File: config.mk
export PLATFORM = asap7
export DESIGN_NAME = adma_as_atx_issue
export DESIGN_NICKNAME = d
export VERILOG_FILES = /design/src/rtl/adma_as_atx_issue_pkg.sv /design/src/rtl/adma_as_atx_issue_sync_fifo.sv /design/src/rtl/adma_as_atx_issue.sv
export SDC_FILE = /design/constraint.sdc
export NUM_CORES = 1
export LEC_CHECK = 0
export BUFFER_PORTS_ARGS = -buffer_cell BUFx2_ASAP7_75t_R
export CAP_MARGIN = 10
export CORE_MARGIN = 1
export CORE_UTILIZATION = 58
export CORNER = WC
export DETAILED_ROUTE_END_ITERATION = 6
export PLACE_DENSITY_LB_ADDON = 0.3
export SLEW_MARGIN = 20
export SYNTH_ARGS = -nofsm -noshare
export SYNTH_HDL_FRONTEND = slang
export SYNTH_SLANG_ARGS = --single-unit
File: constraint.sdc
# times in ps, capacitances in fF
create_clock -name clk -period 540 [get_ports clk]
set_input_delay 27 -clock clk [delete_from_list [all_inputs] [get_ports clk]]
set_output_delay 27 -clock clk [all_outputs]
set_load 2 [all_outputs]
File: src/rtl/adma_as_atx_issue_pkg.sv
`default_nettype none
// ============================================================================
// Module   : adma_as_atx_issue_pkg
// Brief    : Shared ADMA AXI burst / response encodings and helpers.
// Revision : 1.0 - initial release
// ============================================================================
package adma_as_atx_issue_pkg;

   localparam logic [1:0] BURST_FIX   = 2'b00;
   localparam logic [1:0] BURST_INCR  = 2'b01;

   localparam logic [1:0] RESP_OKAY   = 2'b00;
   localparam logic [1:0] RESP_SLVERR = 2'b10;
   localparam logic [1:0] RESP_DECERR = 2'b11;

   function automatic logic resp_is_err(input logic [1:0] resp);
      return resp != RESP_OKAY;
   endfunction

endpackage
`default_nettype wire

File: src/rtl/adma_as_atx_issue_sync_fifo.sv
`default_nettype none
// ============================================================================
// Module   : sync_fifo
// Brief    : Single-clock FIFO, power-of-two depth, wrap-bit full/empty.
// Revision : 1.0 - initial release
// ============================================================================
module sync_fifo
   import adma_as_atx_issue_pkg::*;
#(
   parameter int DATA_W = 8,
   parameter int DEPTH  = 4
) (
   input  logic              clk,
   input  logic              rst_n,
   input  logic              push,
   input  logic [DATA_W-1:0] push_data,
   input  logic              pop,
   output logic [DATA_W-1:0] pop_data,
   output logic              empty,
   output logic              full
);

   localparam int c_PTR_W = $clog2(DEPTH);

   logic [c_PTR_W:0]  r_wr_ptr;
   logic [c_PTR_W:0]  r_rd_ptr;
   logic [DATA_W-1:0] r_mem [DEPTH];
   logic              w_do_push;
   logic              w_do_pop;

   assign w_do_push = push & ~full;
   assign w_do_pop  = pop & ~empty;

   // Extra MSB distinguishes full from empty when the index bits match
   assign empty = (r_wr_ptr == r_rd_ptr);
   assign full  = (r_wr_ptr[c_PTR_W] != r_rd_ptr[c_PTR_W]) &&
                  (r_wr_ptr[c_PTR_W-1:0] == r_rd_ptr[c_PTR_W-1:0]);
   assign pop_data = r_mem[r_rd_ptr[c_PTR_W-1:0]];

   always_ff @(posedge clk or negedge rst_n) begin
      if (!rst_n) begin
         r_wr_ptr <= '0;
         r_rd_ptr <= '0;
      end else begin
         if (w_do_push) r_wr_ptr <= r_wr_ptr + 1'b1;
         if (w_do_pop)  r_rd_ptr <= r_rd_ptr + 1'b1;
      end
   end

   always_ff @(posedge clk) begin
      if (w_do_push) r_mem[r_wr_ptr[c_PTR_W-1:0]] <= push_data;
   end

endmodule
`default_nettype wire

File: src/rtl/adma_as_atx_issue.sv
`default_nettype none
// ============================================================================
// Module   : adma_as_atx_issue
// Brief    : Issues fetched DMA bursts on AXI AR/AW, tracks B, reports done.
// Revision : 1.0 - initial release
// ============================================================================
module adma_as_atx_issue
   import adma_as_atx_issue_pkg::*;
#(
   parameter int MST_ID_W   = 5,
   parameter int SRC_ADDR_W = 32,
   parameter int DST_ADDR_W = 32,
   parameter int ATX_LEN_W  = 8,
   parameter int MAX_OUTSTD = 4
) (
   input  logic                        clk,
   input  logic                        rst_n,
   input  logic [MST_ID_W-1:0]         arid,
   input  logic [SRC_ADDR_W-1:0]       araddr,
   input  logic [ATX_LEN_W-1:0]        arlen,
   input  logic [1:0]                  arburst,
   input  logic [MST_ID_W-1:0]         awid,
   input  logic [DST_ADDR_W-1:0]       awaddr,
   input  logic [ATX_LEN_W-1:0]        awlen,
   input  logic [1:0]                  awburst,
   input  logic                        atx_last,
   input  logic                        atx_vld,
   output logic                        atx_rdy,
   output logic [MST_ID_W-1:0]         m_arid,
   output logic [SRC_ADDR_W-1:0]       m_araddr,
   output logic [ATX_LEN_W-1:0]        m_arlen,
   output logic [1:0]                  m_arburst,
   output logic                        m_arvalid,
   input  logic                        m_arready,
   output logic [MST_ID_W-1:0]         m_awid,
   output logic [DST_ADDR_W-1:0]       m_awaddr,
   output logic [ATX_LEN_W-1:0]        m_awlen,
   output logic [1:0]                  m_awburst,
   output logic                        m_awvalid,
   input  logic                        m_awready,
   input  logic [1:0]                  m_bresp,
   input  logic                        m_bvalid,
   output logic                        m_bready,
   output logic                        tx_done,
   output logic                        tx_err,
   output logic [$clog2(MAX_OUTSTD):0] outstd_cnt
);

   localparam int c_CNT_W  = $clog2(MAX_OUTSTD) + 1;
   localparam int c_AWQ_W  = MST_ID_W + DST_ADDR_W + ATX_LEN_W + 2 + 1;
   localparam logic [c_CNT_W-1:0] c_MAX_CNT = c_CNT_W'(MAX_OUTSTD);

   logic                  r_ar_vld;
   logic [MST_ID_W-1:0]   r_arid;
   logic [SRC_ADDR_W-1:0] r_araddr;
   logic [ATX_LEN_W-1:0]  r_arlen;
   logic [1:0]            r_arburst;
   logic [c_CNT_W-1:0]    r_outstd_cnt;
   logic                  r_err_acc;
   logic                  r_tx_done;
   logic                  r_tx_err;

   logic                  w_atx_acc;
   logic                  w_aw_empty;
   logic                  w_aw_full;
   logic                  w_aw_pop;
   logic [c_AWQ_W-1:0]    w_aw_head;
   logic                  w_aw_last;
   logic                  w_b_empty;
   logic                  w_b_full;
   logic                  w_b_hs;
   logic                  w_b_tag_last;
   logic                  w_b_err;

   assign atx_rdy   = (~r_ar_vld | m_arready) & ~w_aw_full & (r_outstd_cnt < c_MAX_CNT);
   assign w_atx_acc = atx_vld & atx_rdy;

   always_ff @(posedge clk or negedge rst_n) begin
      if (!rst_n) begin
         r_ar_vld  <= 1'b0;
         r_arid    <= '0;
         r_araddr  <= '0;
         r_arlen   <= '0;
         r_arburst <= '0;
      end else if (w_atx_acc) begin
         r_ar_vld  <= 1'b1;
         r_arid    <= arid;
         r_araddr  <= araddr;
         r_arlen   <= arlen;
         r_arburst <= arburst;
      end else if (m_arready) begin
         r_ar_vld  <= 1'b0;
      end
   end

   assign m_arvalid = r_ar_vld;
   assign m_arid    = r_arid;
   assign m_araddr  = r_araddr;
   assign m_arlen   = r_arlen;
   assign m_arburst = r_arburst;

   sync_fifo #(.DATA_W(c_AWQ_W), .DEPTH(MAX_OUTSTD)) u_aw_q (
      .clk       (clk),
      .rst_n     (rst_n),
      .push      (w_atx_acc),
      .push_data ({awid, awaddr, awlen, awburst, atx_last}),
      .pop       (w_aw_pop),
      .pop_data  (w_aw_head),
      .empty     (w_aw_empty),
      .full      (w_aw_full)
   );

   assign m_awvalid = ~w_aw_empty;
   assign w_aw_pop  = m_awvalid & m_awready;
   assign {m_awid, m_awaddr, m_awlen, m_awburst, w_aw_last} = w_aw_head;

   // Tags enter in AW issue order, matching the order B responses return
   sync_fifo #(.DATA_W(1), .DEPTH(MAX_OUTSTD)) u_b_tag_q (
      .clk       (clk),
      .rst_n     (rst_n),
      .push      (w_aw_pop & ~w_b_full),
      .push_data (w_aw_last),
      .pop       (w_b_hs),
      .pop_data  (w_b_tag_last),
      .empty     (w_b_empty),
      .full      (w_b_full)
   );

   assign m_bready = ~w_b_empty;
   assign w_b_hs   = m_bvalid & m_bready;
   assign w_b_err  = resp_is_err(m_bresp);

   always_ff @(posedge clk or negedge rst_n) begin
      if (!rst_n) begin
         r_outstd_cnt <= '0;
      end else begin
         case ({w_atx_acc, w_b_hs})
            2'b10:   r_outstd_cnt <= r_outstd_cnt + c_CNT_W'(1);
            2'b01:   r_outstd_cnt <= r_outstd_cnt - c_CNT_W'(1);
            default: r_outstd_cnt <= r_outstd_cnt;
         endcase
      end
   end

   always_ff @(posedge clk or negedge rst_n) begin
      if (!rst_n) begin
         r_err_acc <= 1'b0;
         r_tx_done <= 1'b0;
         r_tx_err  <= 1'b0;
      end else begin
         r_tx_done <= 1'b0;
         r_tx_err  <= 1'b0;
         if (w_b_hs) begin
            if (w_b_tag_last) begin
               r_tx_done <= 1'b1;
               r_tx_err  <= r_err_acc | w_b_err;
               r_err_acc <= 1'b0;
            end else if (w_b_err) begin
               r_err_acc <= 1'b1;
            end
         end
      end
   end

   assign tx_done    = r_tx_done;
   assign tx_err     = r_tx_err;
   assign outstd_cnt = r_outstd_cnt;

endmodule
`default_nettype wire

==> flow_metrics.py, run 1 <==
metrics = {
    "clock_tree": {
        "htree_levels": 2,
        "cts_num_sinks": 262,
        "numCtsBuffers": 34,
        "worstSkewPairLatency_ps": 135,
        "max-clock-path-buffers": 3,
        "root_buffer": "BUFx4",
        "cts_tree": "built",
        "clk_pin_slew_worst_paths_ps": 22,
    },
    "sta": {
        "tns_ps": -16.09,
        "timing.slew.headroom": 0.4511,
        "holdWs_ps": 7.093,
        "final-max-slew-violation-count": 0,
        "period_share": 1.014,
        "fin_ws_ps": -7.433,
        "period_needed_ps": 547.4,
        "setup_viol": 3,
        "max_freq_ghz": 1.827,
        "worstMarginPinSlew_ps": 175.6,
        "finClkSkew_ps": 11.62,
        "rsz0062_at_grt": "true",
        "hold_viol_final": 0,
    },
    "global_routing": {
        "grt_pass1_wl_um": 6018,
        "grt_start_max_net_pins": 60,
        "grt_usage": 0.1227,
        "overflow": 0,
        "grt_pass1_vias": 12760,
    },
    "yosys": {
        "syn_area_um2": 173.2,
        "ys_ff_latch": 262,
        "yosysWarnings": 1,
        "syn_inst": 1305,
        "synth.distinct_cells": 30,
        "synth_most_common_cell": "AO21x1",
        "synth-async-reset-ratio": 0.2519,
        "synth_top_area_share": 0.3300,
        "synth_comb_area_leader": "compound AO/OA/AOI/OAI gates",
        "synthAdderAreaFrac": 0.001178,
        "synth_area_leaders": "DFFHQNx1, AO21x1, DFFASRHQNx1",
        "synth_common_cells": "AO21x1, NOR2x1, DFFHQNx1",
        "synth_area_per_cell_um2": 0.1327,
        "yosysTopAreaCell": "DFFHQNx1",
        "ys_seq_area_frac": 0.4744,
        "ys.flop_type": "DFFHQNx1",
        "synth_compound_area_frac": 0.2150,
        "synth_xor_area_frac": 0.01860,
        "synth-simple-area-share": 0.1890,
    },
    "floorplan": {
        "die_w_um": 19.28,
        "die_h_um": 19.28,
        "die_area_um2": 371.8,
        "initial_core_util": 0.5911,
        "core_um2": 293.0,
        "boundaryPins": 206,
        "num_rows": 63,
    },
    "place": {
        "gp_congestion": 0.5600,
        "dp_cells": 1641,
        "dp.final_hpwl_um": 2152,
        "dp_worst_setup_slack_ps": 46.28,
        "portBuffers": 205,
        "place_area_um2": 187.2,
    },
    "detailed_routing": {
        "final_antenna_net_count": 0,
        "wl_per_cell_um": 1.869,
        "drt_iter0_drc": 280,
        "vias_per_cell": 6.521,
        "drt-m2-wl_um": 1304,
        "wl_m4_um": 430,
        "num_vias": 13440,
        "routed_wl_um": 3853,
        "drcViolationCount": 0,
        "routed-wl-m3_um": 1965,
        "drt_pass1_iterations": 4,
    },
    "cells_and_area": {
        "area_growth_pct": 28.90,
        "drive_above_1_share": 0.4103,
        "final_net_count": 2015,
        "final_area_um2": 223.3,
        "post-route-util": 0.7620,
        "insertedDiodeCount": 0,
        "instances_no_fill": 2061,
    },
    "power_and_ir_drop": {
        "p_total_mw": 2.820,
        "switchingPower_mw": 0.9628,
        "p_leak_nw": 2457,
        "switching_share": 0.3413,
        "p_clk_frac": 0.134,
        "peakVddDrop_mv": 5.992,
        "p_int_mw": 1.855,
        "combPwrFrac": 0.497,
        "seqPwrFrac": 0.369,
        "p_per_area_nw_per_um2": 12630,
    },
    "critical_path": {
        "crit_path_start_kind": "flip-flop",
        "cp.required_ps": 663,
        "worst-setup-path-type": "flip-flop to flip-flop",
        "crit_arrival_ps": 671,
        "crit_fanout": 59,
        "crit_path_end_kind": "flip-flop",
    },
    "flow_run": {
        "maxCapViolCount": 0,
    },
    "status": {
        "violations": "negative setup slack",
        "status": "complete, but fails checks",
    },
    "hold_path": {
        "hold_path_class": "primary input to flip-flop",
    },
}
[critical path: stages (launching register included)]
cell,delay [ps]
DFFASRHQNx1,99
BUFx2,46
XOR2x1,42
OA31x2,78
AND3x1,54
BUFx8,63
NOR2x1,39
AO21x1,39
BUFx2,30
[routing by layer]
layer  part of all wire  track usage
M7                    0            0
M3                 0.51       0.2658
M2                 0.34       0.2658
M4                 0.11      0.03107
M5                0.040      0.03438
M6                    0            0
[sequential cells by signal, summed over array words and instances (netlist names)]
signal,count
m_araddr,32
m_arburst,2
m_arid,5
m_arlen,8
m_arvalid,1
outstd_cnt,3
r_err_acc,1
tx_done,1
tx_err,1
u_aw_q.r_mem,192
u_aw_q.r_rd_ptr,3
u_aw_q.r_wr_ptr,3
u_b_tag_q.r_mem,4
u_b_tag_q.r_rd_ptr,3
u_b_tag_q.r_wr_ptr,3
[cell type report]
| cell class | count | area [um^2] |
|---|---|---|
| flip-flops and latches | 262 | 82.17 |
| repair buffers | 595 | 45.52 |
| fillers | 1227 | 69.75 |
| well taps | 126 | 3.674 |
| tie cells | 66 | 2.887 |
| clock buffers | 60 | 8.471 |
| inverters | 160 | 7.028 |
| multi-input cells | 792 | 73.51 |
[final timing paths]
| path | start | end | slack, ps | cells past startpoint |
|---|---|---|---|---|
| worst max-delay path | u_aw_q.r_rd_ptr[1] | u_aw_q.r_mem[0][8] | -7 | 8 |
| worst min-delay path | m_arready | m_arvalid | 7 | 6 |
| worst max register to register | u_aw_q.r_rd_ptr[1] | u_aw_q.r_mem[0][8] | -7 | 8 |
| worst min register to register | u_b_tag_q.r_mem[2] | u_b_tag_q.r_mem[2] | 100 | 2 |
| max in group asynchronous | rst_n | m_arid[1] | 455 | 6 |
| min in group asynchronous | rst_n | u_b_tag_q.r_rd_ptr[2] | 25 | 6 |
[cell usage in the layout, fill, tap and decap left out, types with 4 or more instances in the layout]
master	instances
BUFx2	577
AO21x1	330
NOR2x1	247
DFFHQNx1	196
INVx1	158
DFFASRHQNx1	66
TIEHIx1	66
OA211x2	52
NAND2x1	52
AND2x2	48
BUFx8	38
XNOR2x2	14
BUFx4f	12
OA21x2	8
BUFx4	8
BUFx3	6
BUFx6f	6
XOR2x2	5
OR3x1	5
AND3x1	5
AO21x2	5
OR4x1	4
[cells by family (layout without fill, tap and decap cells)]
kind of cell,count (synthesis),in the layout
and+or+nand+nor,370,370
xor gates and xnor gates,20,20
DFF,262,262
adders and majority gates,1,1
other,1,66
AOI/OAI and AO/OA,401,401
buffers and inverters,250,815
[power groups by stage]
stage | registers (mW) | clock network, mW | logic [mW]
floorplan | 1.04 | 0 | 1.05
finish | 1.04 | 0.379 | 1.40
CTS | 1.04 | 0.382 | 1.37
global placement | 1.05 | 0 | 1.24
detailed placement | 1.05 | 0 | 1.25
global route | 1.05 | 0.399 | 1.47
[repair_timing]
action	CTS	global route
setup endpoints to repair	44	58
setup buffers	1	4
hold endpoints to repair	304	16
pin swaps	0	0
gates cloned	1	2
hold buffers	341	11
Power figures use the tool's default switching activity.
==> inputs of run 2 (changes only) <==
Settings changed: PLACE_DENSITY set to 0.82, PLACE_DENSITY_LB_ADDON 0.3 to not set.
==> flow_metrics.py, run 2 (synthesis gave the netlist of run 1 again) <==
metrics = {
    "global_routing": {
        "grt_pass1_vias": 12670,
        "grt_start_max_net_pins": 73,
        "grt_usage": 0.1246,
        "overflow": 0,
        "grt_pass1_wl_um": 6073,
    },
    "detailed_routing": {
        "routed_wl_um": 3995,
        "vias_per_cell": 6.605,
        "num_vias": 13460,
        "drt_pass1_iterations": 4,
        "wl_m4_um": 508,
        "drt-m2-wl_um": 1295,
        "wl_per_cell_um": 1.960,
        "final_antenna_net_count": 0,
        "drcViolationCount": 0,
        "drt_iter0_drc": 307,
        "routed-wl-m3_um": 2047,
    },
    "cells_and_area": {
        "area_growth_pct": 27.92,
        "largest_register_ffs": 192,
        "final_net_count": 1993,
        "final_area_um2": 221.6,
        "layout_commonest_cell": "BUFx2",
        "insertedDiodeCount": 0,
        "drive_above_1_share": 0.4069,
        "instances_no_fill": 2038,
        "final_cell_mix": "BUFx2, AO21x1, NOR2x1",
    },
    "critical_path": {
        "crit_fanout": 58,
        "cp.required_ps": 513,
        "crit_slowest_cell": "DFFASRHQNx1",
        "cp_cell_sequence": "BUFx10 -> BUFx16f -> NAND2x1 -> OA211x2 -> AO21x1 -> BUFx2",
        "crit_buf_inv": 3,
        "crit_arrival_ps": 511,
        "crit_path_start_kind": "flip-flop",
        "crit_path_end_kind": "output port",
        "cp_top_family": "buffers and inverters",
        "max_stage_delay_ps": 108,
        "rr_worst_depth": 8,
        "worst-setup-path-type": "flip-flop to output port",
        "crit_cells": 6,
    },
    "floorplan": {
        "die_area_um2": 371.8,
        "core_um2": 293.0,
        "num_rows": 63,
        "initial_core_util": 0.5911,
        "die_h_um": 19.28,
        "die_w_um": 19.28,
        "boundaryPins": 206,
    },
    "hold_path": {
        "hold_depth": 5,
        "hold_path_class": "primary input to flip-flop",
    },
    "sta": {
        "period_share": 0.9956,
        "worstMarginPinSlew_ps": 137.7,
        "period_needed_ps": 537.6,
        "hold_viol_final": 0,
        "setup_viol": 0,
        "timing.slew.headroom": 0.5698,
        "final-max-slew-violation-count": 0,
        "fin_ws_ps": 2.386,
        "rsz0062_at_grt": "true",
        "finClkSkew_ps": 9.885,
        "max_freq_ghz": 1.860,
    },
    "clock_tree": {
        "numCtsBuffers": 34,
        "worstSkewPairLatency_ps": 134,
        "cts_tree": "built",
        "clk_pin_slew_worst_paths_ps": 23,
        "root_buffer": "BUFx4",
        "cts_num_sinks": 262,
        "max-clock-path-buffers": 3,
        "htree_levels": 2,
    },
    "flow_run": {
        "maxCapViolCount": 0,
    },
    "power_and_ir_drop": {
        "p_leak_nw": 2425,
        "peakVddDrop_mv": 5.937,
        "p_per_area_nw_per_um2": 12640,
    },
    "place": {
        "dp.final_hpwl_um": 2106,
        "place_area_um2": 187.0,
        "dp_worst_setup_slack_ps": 37.38,
        "portBuffers": 205,
        "gp_congestion": 0.5476,
        "dp_cells": 1639,
    },
    "status": {
        "status": "completed",
    },
}
-- run 2: tightest hold or removal path, stage by stage --
cell and delay [ps]:
BUFx2 23, BUFx2 28, BUFx2 27, AND2x2 29, AO21x1 28
-- run 2: per-layer routing --
layer  up-vias  track usage  part of all wire
M6           0            0                 0
M3        1006       0.2674              0.51
M5           0      0.03137             0.036
M4         175      0.03171              0.13
M2        7010       0.2765              0.32
M1        5271            -                 -
M7           -            0                 0
-- run 2: final timing paths --
check	endpoint	startpoint	slack [ps]
hold / removal	m_araddr[10]	araddr[10]	6
hold reg to reg	u_aw_q.r_mem[0][29]	u_aw_q.r_mem[0][29]	102
setup / recovery	m_awlen[4]	u_aw_q.r_rd_ptr[1]	2
max in group asynchronous	m_araddr[31]	rst_n	463
setup reg to reg	u_aw_q.r_mem[3][8]	u_aw_q.r_rd_ptr[0]	5
min in group asynchronous	u_b_tag_q.r_wr_ptr[2]	rst_n	26
-- run 2: metrics by stage --
stage            util  total power [mW]  hold slack, ps  setup TNS (ps)
4_1_cts        0.7465             2.740        0.003428          -17.04
5_1_grt        0.7562             2.894          0.5090          -141.3
6_report       0.7562             2.801           5.980               0
2_1_floorplan       -             2.088          -1.248               0
3_3_place_gp   0.6382             2.279           47.67               0
3_5_place_dp   0.6382             2.297           49.29               0
-- run 2: final cells by class --
type                    instances  area, um^2
well taps                     126       3.674
flip-flops and latches        262       82.17
tie cells                      66       2.887
fillers                      1217       71.44
clock buffers                  57       7.932
inverters                     160       7.028
repair buffers                573       44.00
multi-input cells             792       73.73
clock inverters                 2      0.1458
-- run 2: power breakdown --
| group | switching, mW | internal, mW |
|---|---|---|
| sequential | 0.167 | 0.873 |
| combinational | 0.645 | 0.746 |
| clock | 0.159 | 0.209 |
-- run 2: what timing repair did --
item | CTS | global route
setup buffers | 2 | 15
gates cloned | 2 | 3
hold buffers | 310 | 8
setup endpoints to repair | 47 | 133
hold endpoints to repair | 295 | 11
==> inputs of run 3 (changes only) <==
Clock period 540 ps to 580 ps, I/O delays scaled along.
==> flow_metrics.py, run 3 (synthesis gave the netlist of run 1 again) <==
metrics = {
    "status": {
        "status": "completed",
    },
    "critical_path": {
        "crit_fanout": 58,
        "cp_cell_sequence": "XOR2x2 -> OA31x2 -> AND3x1 -> BUFx6f -> NOR2x1 -> AO21x1 -> BUFx2",
        "crit_arrival_ps": 701,
        "crit_buf_inv": 2,
        "worst-setup-path-type": "flip-flop to flip-flop",
        "cp_top_family": "flip-flops",
        "r2r-start": "u_aw_q.r_wr_ptr[0]",
        "crit_start": "u_aw_q.r_wr_ptr[0]",
        "reg2reg_slack_ps": 16,
        "max_stage_delay_ps": 123,
        "crit_path_end": "u_aw_q.r_mem[2][11]",
        "crit_slowest_cell": "DFFASRHQNx1",
        "crit_path_start_kind": "flip-flop",
        "crit_path_end_kind": "flip-flop",
        "cp.required_ps": 717,
        "rr_endpoint": "u_aw_q.r_mem[2][11]",
        "rr_worst_depth": 7,
        "crit_cells": 7,
    },
    "floorplan": {
        "die_w_um": 19.28,
        "die_h_um": 19.28,
        "num_rows": 63,
        "die_area_um2": 371.8,
        "core_um2": 293.0,
        "boundaryPins": 206,
        "initial_core_util": 0.5911,
    },
    "detailed_routing": {
        "wl_per_cell_um": 1.962,
        "drt-m2-wl_um": 1334,
        "final_antenna_net_count": 0,
        "routed-wl-m3_um": 2114,
        "drt_iter0_drc": 297,
        "routed_wl_um": 4117,
        "num_vias": 13820,
        "wl_m4_um": 503,
        "vias_per_cell": 6.587,
        "drt_pass1_iterations": 4,
        "drcViolationCount": 0,
    },
    "cells_and_area": {
        "fillers": 1122,
        "area_growth_pct": 29.71,
        "final_net_count": 2053,
        "largest_register_ffs": 192,
        "layout_commonest_cell": "BUFx2",
        "drive_above_1_share": 0.4199,
        "final_cell_mix": "BUFx2, AO21x1, NOR2x1",
        "final_area_um2": 224.7,
        "insertedDiodeCount": 0,
        "post-route-util": 0.7668,
        "seq_area_um2": 82.17,
        "multi_input_area_um2": 73.40,
    },
    "global_routing": {
        "grt_pass1_vias": 12710,
        "grt_usage": 0.1211,
        "grt_start_max_net_pins": 59,
        "grt_pass1_wl_um": 5980,
        "overflow": 0,
    },
    "clock_tree": {
        "cts_num_sinks": 262,
        "clk_pin_slew_worst_paths_ps": 26,
        "root_buffer": "BUFx4",
        "max-clock-path-buffers": 3,
        "numCtsBuffers": 31,
        "worstSkewPairLatency_ps": 151,
        "cts_tree": "built",
        "htree_levels": 1,
    },
    "sta": {
        "worstMarginPinSlew_ps": 224.2,
        "holdWs_ps": 5.666,
        "timing.slew.headroom": 0.2995,
        "hold_viol_final": 0,
        "period_share": 0.9728,
        "finClkSkew_ps": 14.71,
        "final-max-slew-violation-count": 0,
        "setup_viol": 0,
        "max_freq_ghz": 1.772,
        "period_needed_ps": 564.2,
        "tns_ps": 0,
    },
    "place": {
        "gp_congestion": 0.5488,
        "dp.final_hpwl_um": 2079,
        "portBuffers": 205,
        "place_area_um2": 186.2,
    },
    "hold_path": {
        "hold_path_class": "primary input to async pin",
    },
    "power_and_ir_drop": {
        "p_total_mw": 2.609,
        "p_leak_nw": 2449,
        "p_per_area_nw_per_um2": 11610,
        "peakVddDrop_mv": 5.770,
    },
    "flow_run": {
        "maxCapViolCount": 0,
    },
}
-- run 3: cell count changes in the layout (fill, tap and decap cells not counted), moves of 3 or more --
cell,before,now
BUFx2,558,627
NAND2x1,47,52
BUFx5,1,5
BUFx6f,8,3
AND3x1,3,6
BUFx10,8,3
BUFx4,10,6
AND3x2,3,0
NAND2x2,5,0
-- run 3: metrics by stage --
stage / cells / setup WS [ps]
2_1_floorplan: 1370 / 68.37
3_3_place_gp: 1630 / 72.04
3_5_place_dp: 1630 / 65.46
4_1_cts: 2025 / 1.489
5_1_grt: 2098 / -3.158
6_report: 2098 / 15.80
-- run 3: worst min-delay path by stage --
stage                                        to  depth (start not counted)  slack [ps]
after global placement                m_arvalid                          2          50
after detailed placement              m_arvalid                          2          51
final                                m_arlen[5]                          6           6
after global routing      u_b_tag_q.r_rd_ptr[2]                          6        -0.2
after CTS                          m_araddr[10]                          3         -71
after floorplan                     m_araddr[0]                          0         0.8
-- run 3: where the power goes --
| group | internal (mW) | leakage (nW) | switching (mW) |
|---|---|---|---|
| sequential | 0.813 | 758 | 0.160 |
| clock | 0.187 | 137 | 0.146 |
| combinational | 0.699 | 1550 | 0.602 |
| total | 1.70 | 2450 | 0.908 |
-- run 3: metal layers --
metal | vias up | part of all wire | global-route usage
M6 | 0 | 0 | 0
M5 | 0 | 0.040 | 0.03137
M3 | 1023 | 0.51 | 0.2642
M2 | 7223 | 0.32 | 0.2628
M7 | - | 0 | 0
M4 | 184 | 0.12 | 0.03033
M1 | 5390 | - | -
-- run 3: worst reg2reg max path: cells and delay by family (launching register included) --
| family | cells | stage delay (ps) |
|---|---|---|
| flops | 1 | 123 |
| xor+xnor | 1 | 73 |
| simple gates | 2 | 158 |
| buf+inv | 2 | 97 |
| compound gates | 2 | 100 |
-- run 3: layout make-up --
| type | instances | area share |
|---|---|---|
| Sequential cell | 262 | 0.3657 |
| Multi-Input combinational cell | 792 | 0.3267 |
| Timing Repair Buffer | 636 | 0.2128 |
| Clock buffer | 53 | 0.03355 |
| Inverter | 160 | 0.03128 |
| Tap cell | 126 | 0.01635 |
| Tie cell | 66 | 0.01285 |
| Clock inverter | 3 | 0.0007138 |
-- run 3: repair_timing --
action / in CTS / in global routing
endpoints found under the setup margin: 39 / 39
hold buffers: 339 / 66
hold endpoints to repair: 308 / 37
gates cloned: 0 / 2
setup buffers: 0 / 5
